[src/rtl/stream_frame_sequencer.sv]
// Front end for stream_neural_net: checks VSYNC/HSYNC frame geometry, streams pixels with
// index and start/last strobes, then waits for the net and reports its classification.
module stream_frame_sequencer #(
  parameter int unsigned IMG_W     = 28,
  parameter int unsigned IMG_H     = 28,
  parameter int unsigned dataWidth = 16,
  parameter int unsigned RES_W     = 4,
  parameter int unsigned TIMEOUT   = 4096,
  parameter int unsigned IDX_W     = $clog2(IMG_W * IMG_H)
) (
  input  logic                 clk,
  input  logic                 rst_n,
  input  logic                 VSYNC,
  input  logic                 HSYNC,
  input  logic [dataWidth-1:0] pix_in,
  input  logic                 net_done,
  input  logic [RES_W-1:0]     net_result,
  output logic [dataWidth-1:0] pix_out,
  output logic                 pix_valid,
  output logic [IDX_W-1:0]     pix_idx,
  output logic                 net_start,
  output logic                 net_last,
  output logic [RES_W-1:0]     result,
  output logic                 result_valid,
  output logic [1:0]           frame_err,
  output logic                 busy,
  output logic [15:0]          frames_done
);

  localparam int unsigned COL_W = $clog2(IMG_W + 1);
  localparam int unsigned ROW_W = $clog2(IMG_H + 1);
  localparam int unsigned TMR_W = (TIMEOUT > 1) ? $clog2(TIMEOUT) : 1;

  localparam logic [COL_W-1:0] COL_END  = COL_W'(IMG_W);
  localparam logic [COL_W-1:0] COL_LAST = COL_W'(IMG_W - 1);
  localparam logic [ROW_W-1:0] ROW_LAST = ROW_W'(IMG_H - 1);
  localparam logic [TMR_W-1:0] TMR_LAST = TMR_W'(TIMEOUT - 1);

  localparam logic [1:0] ErrNone    = 2'd0;
  localparam logic [1:0] ErrLine    = 2'd1;
  localparam logic [1:0] ErrCount   = 2'd2;
  localparam logic [1:0] ErrTimeout = 2'd3;

  typedef enum logic [1:0] {StIdle, StFrame, StWaitNet, StDrain} state_e;

  state_e               state_q, state_d;
  logic [COL_W-1:0]     col_q, col_d, col_e;
  logic [ROW_W-1:0]     row_q, row_d, row_e;
  logic [IDX_W-1:0]     idx_q, idx_d, idx_e;
  logic [TMR_W-1:0]     timer_q, timer_d;
  logic                 vsync_q, hsync_q, armed_q;
  logic                 vs_low_q, vs_low_d;
  logic                 hs_prev, in_frame, vsync_rise;
  logic [dataWidth-1:0] pix_out_q, pix_out_d;
  logic                 pix_valid_q, pix_valid_d;
  logic [IDX_W-1:0]     pix_idx_q, pix_idx_d;
  logic                 net_start_q, net_start_d;
  logic                 net_last_q, net_last_d;
  logic [RES_W-1:0]     result_q, result_d;
  logic                 result_valid_q, result_valid_d;
  logic [1:0]           frame_err_q, frame_err_d;
  logic [15:0]          frames_done_q, frames_done_d;

  // armed_q blocks a VSYNC that is already high out of reset from looking like a rise.
  assign vsync_rise = armed_q & VSYNC & ~vsync_q;

  always_comb begin
    state_d        = state_q;
    col_d          = col_q;
    row_d          = row_q;
    idx_d          = idx_q;
    timer_d        = timer_q;
    vs_low_d       = vs_low_q;
    pix_out_d      = pix_out_q;
    pix_valid_d    = 1'b0;
    pix_idx_d      = pix_idx_q;
    net_start_d    = 1'b0;
    net_last_d     = 1'b0;
    result_d       = result_q;
    result_valid_d = 1'b0;
    frame_err_d    = frame_err_q;
    frames_done_d  = frames_done_q;
    in_frame       = 1'b0;
    col_e          = col_q;
    row_e          = row_q;
    idx_e          = idx_q;
    hs_prev        = hsync_q;

    unique case (state_q)
      StIdle: begin
        // Frame start falls through to pixel handling so a pixel on the rise cycle is kept.
        if (vsync_rise) begin
          state_d     = StFrame;
          col_e       = '0;
          row_e       = '0;
          idx_e       = '0;
          hs_prev     = 1'b0;
          timer_d     = '0;
          frame_err_d = ErrNone;
          in_frame    = 1'b1;
        end
      end
      StFrame: in_frame = 1'b1;
      StWaitNet: begin
        timer_d = timer_q + 1'b1;
        if (!VSYNC) vs_low_d = 1'b1;
        if (net_done) begin
          result_d       = net_result;
          result_valid_d = 1'b1;
          frames_done_d  = frames_done_q + 16'd1;
          state_d        = StIdle;
        end else if (VSYNC && HSYNC && !hsync_q && !vs_low_q) begin
          // Another line inside the same VSYNC: too many lines.
          frame_err_d = ErrCount;
          state_d     = StDrain;
        end else if (timer_q == TMR_LAST) begin
          frame_err_d = ErrTimeout;
          state_d     = StIdle;
        end
      end
      StDrain: begin
        if (!VSYNC) state_d = StIdle;
      end
      default: state_d = StIdle;
    endcase

    if (in_frame) begin
      col_d = col_e;
      row_d = row_e;
      idx_d = idx_e;
      if (!VSYNC) begin
        frame_err_d = ErrCount;
        state_d     = StDrain;
      end else if (HSYNC) begin
        if (col_e == COL_END) begin
          frame_err_d = ErrLine;
          state_d     = StDrain;
        end else begin
          pix_out_d   = pix_in;
          pix_valid_d = 1'b1;
          pix_idx_d   = idx_e;
          net_start_d = (idx_e == '0);
          col_d       = col_e + 1'b1;
          idx_d       = idx_e + 1'b1;
          if (row_e == ROW_LAST && col_e == COL_LAST) begin
            net_last_d = 1'b1;
            timer_d    = '0;
            vs_low_d   = 1'b0;
            state_d    = StWaitNet;
          end
        end
      end else if (hs_prev) begin
        if (col_e != COL_END) begin
          frame_err_d = ErrLine;
          state_d     = StDrain;
        end else begin
          row_d = row_e + 1'b1;
          col_d = '0;
        end
      end
    end
  end

  always_ff @(posedge clk or negedge rst_n) begin
    if (!rst_n) begin
      state_q        <= StIdle;
      col_q          <= '0;
      row_q          <= '0;
      idx_q          <= '0;
      timer_q        <= '0;
      vsync_q        <= 1'b0;
      hsync_q        <= 1'b0;
      armed_q        <= 1'b0;
      vs_low_q       <= 1'b0;
      pix_out_q      <= '0;
      pix_valid_q    <= 1'b0;
      pix_idx_q      <= '0;
      net_start_q    <= 1'b0;
      net_last_q     <= 1'b0;
      result_q       <= '0;
      result_valid_q <= 1'b0;
      frame_err_q    <= ErrNone;
      frames_done_q  <= '0;
    end else begin
      state_q        <= state_d;
      col_q          <= col_d;
      row_q          <= row_d;
      idx_q          <= idx_d;
      timer_q        <= timer_d;
      vsync_q        <= VSYNC;
      hsync_q        <= HSYNC;
      if (!VSYNC) armed_q <= 1'b1;
      vs_low_q       <= vs_low_d;
      pix_out_q      <= pix_out_d;
      pix_valid_q    <= pix_valid_d;
      pix_idx_q      <= pix_idx_d;
      net_start_q    <= net_start_d;
      net_last_q     <= net_last_d;
      result_q       <= result_d;
      result_valid_q <= result_valid_d;
      frame_err_q    <= frame_err_d;
      frames_done_q  <= frames_done_d;
    end
  end

  assign pix_out      = pix_out_q;
  assign pix_valid    = pix_valid_q;
  assign pix_idx      = pix_idx_q;
  assign net_start    = net_start_q;
  assign net_last     = net_last_q;
  assign result       = result_q;
  assign result_valid = result_valid_q;
  assign frame_err    = frame_err_q;
  assign busy         = (state_q != StIdle);
  assign frames_done  = frames_done_q;

endmodule
[config.mk]
export PLATFORM = ihp-sg13g2
export DESIGN_NAME = stream_frame_sequencer
export DESIGN_NICKNAME = d
export VERILOG_FILES = /design/src/rtl/stream_frame_sequencer.sv
export SDC_FILE = /design/constraint.sdc
export NUM_CORES = 1
export LEC_CHECK = 0
export ABC_AREA = 1
export BUFFER_PORTS_ARGS = -buffer_cell sg13g2_buf_1
export CORE_AREA = 20 20 137 140
export DETAILED_ROUTE_END_ITERATION = 8
export DIE_AREA = 0 0 157 160
export PLACE_DENSITY = 0.81
export SLEW_MARGIN = 20
export SYNTH_ARGS = -nofsm -noshare
export SYNTH_HDL_FRONTEND = slang
export SYNTH_SLANG_ARGS = --single-unit
[constraint.sdc]
create_clock -name clk -period 2 [get_ports clk]
set_input_delay 0.4 -clock clk [delete_from_list [all_inputs] [get_ports clk]]
set_output_delay 0.4 -clock clk [all_outputs]
set_load 0.005 [all_outputs]
==> metrics.yaml, run 1 <==
status: "finished with violations"
violations: "max-fanout violations"
ir_drop_mv: 7.015
hp-class: "in2reg"
initial_utilization_pct: 54.67
antenna_found_initial: 0
holdWs_ps: 225.9
vias: 3262
synth.net_count: 447
layout_min_cycle_time_ps: 1677
post-route-period-util_pct: 83.86
instances_no_fill: 551
cpPeakStageDelay_ps: 290
clkSlewWorstSetupHoldPaths_ps: 30
crit_family: "simple AND/OR/NAND/NOR gates"
htree_num_levels: 4
fp.dieH_um: 160
place.gp.congestion: 0.5116
remaining_drc_errors: 0
path_class: "reg2reg"
grt-ovfl-total: 0
crit_chain: "nor2_1, nand2_2, buf_1, buf_1, nand4_1, nor3_1, buf_1, a221oi_1"
synth_area_um2: 7472
slowest_stage: "nor3_1"
placed_area_um2: 8274
clock_path_buffers: 2
grt_max_degree: 17
fill_cells: 669
cts_tree: "done"
max-cap-violations: 0
cts_inserted_buffers: 17
finalHoldViolCount: 0
ys_seq_area_share_pct: 59.01
routed_via_density: 5.920
place_inst: 528
finalMaxSlewViolations: 0
post-cts-setup-buffers: 0
grt_pass1_vias: 3340
ys_types: 26
synth_seq_cells: 90
port_buffers: 77
rows: 31
slew_headroom_pct: 86.01
rsz0062_at_grt: "no"
cp_data_required_time_ps: 2200
worst_setup_path_start_kind: "flip-flop"
antenna_cells: 0
ys_warn_count: 1
ioPinCount: 78
cts_sinks: 90
area_delta_synth_final_pct: 16.42
nWellTaps: 0
avgSynthCellArea_um2: 17.71
post_drt_wl_per_cell_um: 23.83
final.setup_skew_ps: 3.825
setup_violations: 0
drt_iter0_markers: 144
grt_pass1_wl_mm: 21.15
drt_wl_total_mm: 13.13
fmaxAchievable_mhz: 596.2
clkLatencyLatePin_ps: 330
hold_buffers: 0
crit_path_end_kind: "flip-flop"
worstPathMaxFanout: 6
dp_hpwl_mm: 10.34
drive_gt1_share_pct: 7.260
setup_tns_ps: 0
die_area_um2: 25120
final_area_um2: 8698
die_w_um: 157
detail-route-antenna-nets: 0
worstMarginPinSlew_ps: 350.8
cts_root_buf: "buf_4"
rrSetupSlack_ps: 320
path_common_cell: "buf_1"
power_density_nw_per_um2: 626.0
critical_path_arrival_ps: 1880
total_power_w: 0.005445
drv_fanout: 1
dr.pass1.iters: 4
critPathBufInv: 3
leakage_nw: 360.1
cts_resized: 0
layout.nets: 572
core_um2: 13670
grt_usage_pct: 7.334
syn_inst: 422
power by group:
group	total, W	internal [W]	switching (W)
Combinational	0.00108	0.000484	0.000595
Sequential	0.00332	0.00313	0.000194
Clock	0.00104	0.000611	0.000432
Total	0.00545	0.00422	0.00122
cell families after synthesis:
group | share of synthesized area (%)
AOI/OAI and AO/OA | 7.476
DFF | 59.01
muxes | 5.343
and+or+nand+nor | 18.46
buffers and inverters | 5.634
xor gates and xnor gates | 4.080
worst paths after layout:
check / depth (start not counted) / startpoint / end
setup / recovery: 8 / state_q[1] / timer_q[4]
hold / removal: 1 / VSYNC / vsync_q
setup reg to reg: 8 / state_q[1] / timer_q[4]
hold reg to reg: 1 / frames_done[15] / frames_done[15]
max in group asynchronous: 4 / rst_n / frames_done[3]
min in group asynchronous: 1 / rst_n / pix_idx[6]
cell usage in the layout (no fill, tap or decap), drive strengths merged, types with 2 or more instances in the layout:
master  Yosys  routed
buf        12     135
dfrbpq     90      90
inv        60      66
nor2       51      51
nand2      50      50
a21oi      22      22
o21ai      22      22
mux2       22      22
nor3       20      20
xnor2      14      14
nand3       9       9
nor2b       9       9
nand4       8       8
a22oi       8       8
xor2        7       7
nor4        5       5
nand3b      5       5
a221oi      5       5
nand2b      2       2
metal layers:
metal   global-route usage, %  vias up  routed length [um]
Metal2                  18.93     1499                7250
Metal3                  11.17       51                5585
Metal1                      -     1712                   -
Metal4                0.01791        0                 296
Metal5                      0        -                   0
Yosys cell counts:
cell type | instances | share of area (%)
a21oi_1 | 22 | 2.7
o21ai_1 | 22 | 2.7
nand2b_1 | 2 | 0.24
nor2_1 | 47 | 4.6
nor2_2 | 4 | 0.58
inv_2 | 2 | 0.19
mux2_1 | 22 | 5.3
inv_1 | 58 | 4.2
buf_1 | 10 | 0.97
nor2b_1 | 5 | 0.61
nor3_2 | 2 | 0.44
nor2b_2 | 4 | 0.68
nor4_1 | 5 | 0.73
nand4_1 | 8 | 1.2
a221oi_1 | 5 | 0.97
nand3_1 | 9 | 1.1
dfrbpq_1 | 90 | 59
a22oi_1 | 8 | 1.2
nand2_1 | 43 | 4.2
nand3b_1 | 5 | 0.85
and2_1 | 1 | 0.12
xnor2_1 | 14 | 2.7
nand2_2 | 7 | 1.0
xor2_1 | 7 | 1.4
nor3_1 | 18 | 2.2
buf_2 | 2 | 0.24
flip-flops by register name, indices dropped and copies added, names as in the netlist, 2 cells and up:
signal       cells
row_q            5
idx_q           10
timer_q         12
state_q          2
pix_out         16
frames_done     16
pix_idx         10
frame_err        2
col_q            5
result           4
cell type report:
type	count	area [um^2]	area share [%]
multi-input cells	260	2642	30.37
flip-flops and latches	90	4409	50.69
repair buffers	118	892.7	10.26
clock buffers	17	391.9	4.506
inverters	60	330.2	3.796
clock inverters	6	32.66	0.3755
per-stage QoR:
step	setup slack, ps	utilization [%]
after detailed placement	54.04	60.53
after CTS	332.2	63.64
final	322.8	63.64
after global placement	102.3	60.53
after global routing	108.0	63.64
after floorplan	434.2	-
(Power assumes the default switching activity.)
==> run 2: changes to the inputs <==
Clock period 2 ns to 1.76 ns, I/O delays scaled along.
==> run 2 against run 1 <==
The run still ends with max-fanout violations unresolved; critical path depth is 5 higher; utilization grew 0.39 points; critical path type unchanged; clock skew about the same; global-route usage down 0.091 points; highest routed layer is now Metal5; maximum frequency grew 3.3%; combinational power rose by 13%.
==> metrics.yaml, run 2 (same netlist as run 1, synthesis figures left out) <==
core_um2: 13670
drv_fanout: 1
drt_wl_total_mm: 13.17
grt_pass1_wl_mm: 20.89
rsz0062_at_grt: "no"
initial_utilization_pct: 54.67
path_common_cell: "nor2_1"
grt_max_degree: 17
dp_hpwl_mm: 10.41
total_power_w: 0.006184
antenna_cells: 0
p_comb_share_pct: 19.7
cts_inserted_buffers: 17
crit_family: "simple AND/OR/NAND/NOR gates"
path_class: "reg2reg"
p_int_w: 0.004801
layout_min_cycle_time_ps: 1624
leakage_nw: 353.5
final.setup_skew_ps: 4.237
slowest_stage: "dfrbpq_1"
swShare_pct: 22.35
vias: 3288
antenna_found_initial: 0
finalMaxSlewViolations: 0
cts_sinks: 90
setup_violations: 0
grt_usage_pct: 7.243
place.gp.congestion: 0.5092
holdWs_ps: 173.7
instances_no_fill: 559
max-cap-violations: 0
area_delta_synth_final_pct: 17.12
detail-route-antenna-nets: 0
slew_headroom_pct: 88.23
ioPinCount: 78
clkSlewWorstSetupHoldPaths_ps: 30
clkPwrFrac_pct: 19.4
grt-ovfl-total: 0
fin_util_pct: 64.03
power_frac_seq_pct: 60.9
dr.pass1.iters: 4
cts_tree: "done"
rows: 31
finalHoldViolCount: 0
final_common_cell: "buf_1"
drt_iter0_markers: 168
power_switching_w: 0.001382
setup_tns_ps: 0
cts_root_buf: "buf_4"
ir_drop_mv: 9.720
routed_via_density: 5.882
hp-class: "in2reg"
drive_gt1_share_pct: 7.692
cpPeakStageDelay_ps: 210
critical_path_arrival_ps: 1830
fp.dieH_um: 160
post_drt_wl_per_cell_um: 23.56
clkLatencyLatePin_ps: 340
final_cell_mix: "121 x buf_1, 90 x dfrbpq_1, 64 x inv_1"
fmaxAchievable_mhz: 615.8
remaining_drc_errors: 0
worst_setup_path_start_kind: "flip-flop"
hold_buffers: 0
cp_data_required_time_ps: 1970
place_inst: 535
worstMarginPinSlew_ps: 295.2
critPathBufInv: 1
status: "finished with violations"
fill_cells: 683
grt_pass1_vias: 3279
violations: "max-fanout violations"
clock_path_buffers: 2
crit_path_end_kind: "flip-flop"
die_area_um2: 25120
layout.nets: 580
crit_chain: "nand2_2, nor2_1, nand2_1, nor2_1, nand3_1, nor2b_2, nand2_1, nor3_2, nand2_2, inv_1, nor2_1, o21ai_1, nand3_1"
port_buffers: 77
htree_num_levels: 4
nWellTaps: 0
worstPathMaxFanout: 3
die_w_um: 157
post-route-period-util_pct: 92.26
power_density_nw_per_um2: 706.7
run 2: cell type report:
cell class / instances / area [um^2] / share of cell area, %
multi-input combinational: 260 / 2649 / 30.27
inverter: 60 / 330.2 / 3.774
timing repair buffer: 126 / 938.0 / 10.72
clock buffer: 17 / 391.9 / 4.479
sequential: 90 / 4409 / 50.38
clock inverter: 6 / 32.66 / 0.3732
run 2: final timing paths:
check / from / slack [ps] / cells after the start / endpoint
min in group asynchronous: rst_n / 290 / 1 / pix_idx[4]
min reg2reg: frames_done[15] / 280 / 1 / frames_done[15]
max reg2reg: timer_q[1] / 140 / 13 / state_q[1]
min: HSYNC / 170 / 1 / hsync_q
max: timer_q[1] / 140 / 13 / state_q[1]
max in group asynchronous: rst_n / 990 / 4 / pix_idx[9]
run 2: power by group through the flow:
stage / sequential (W) / clock [W] / combinational (W)
floorplan: 0.00376 / 0 / 0.000695
global route: 0.00381 / 0.00130 / 0.00136
global placement: 0.00378 / 0 / 0.00119
detailed placement: 0.00380 / 0 / 0.00122
finish: 0.00377 / 0.00120 / 0.00122
CTS: 0.00377 / 0.00122 / 0.00123
run 2: repair_timing:
| action | in CTS | in global routing |
|---|---|---|
| setup buffers | 0 | 1 |
| endpoints found under the hold margin | 0 | 0 |
| resized for setup | 0 | 2 |
| setup endpoints to repair | 0 | 2 |
run 2: worst register-to-register path, stage delays in order, from the launching register on:
cell and delay [ps]:
dfrbpq_1 210, nand2_2 80, nor2_1 90, nand2_1 100, nor2_1 120, nand3_1 160, nor2b_2 90, nand2_1 110
nor3_2 140, nand2_2 90, inv_1 60, nor2_1 40, o21ai_1 100, nand3_1 90
run 2: metrics by stage:
step | instance area [um^2] | worst slack (ps)
finish | 8751 | 136.2
detailed placement | 8312 | 89.47
global placement | 8312 | 134.2
CTS | 8736 | 109.3
floorplan | 7472 | 242.2
global route | 8751 | 17.25
run 2: metal layers:
layer   global-route usage (%)  up-vias  wire [um]  part of all wire (%)
Metal5                       0        -         26                  0.20
Metal4                       0        2        260                   2.0
Metal3                   10.59       58       5497                    42
Metal2                   19.27     1497       7384                    56
Metal1                       -     1731          -                     -
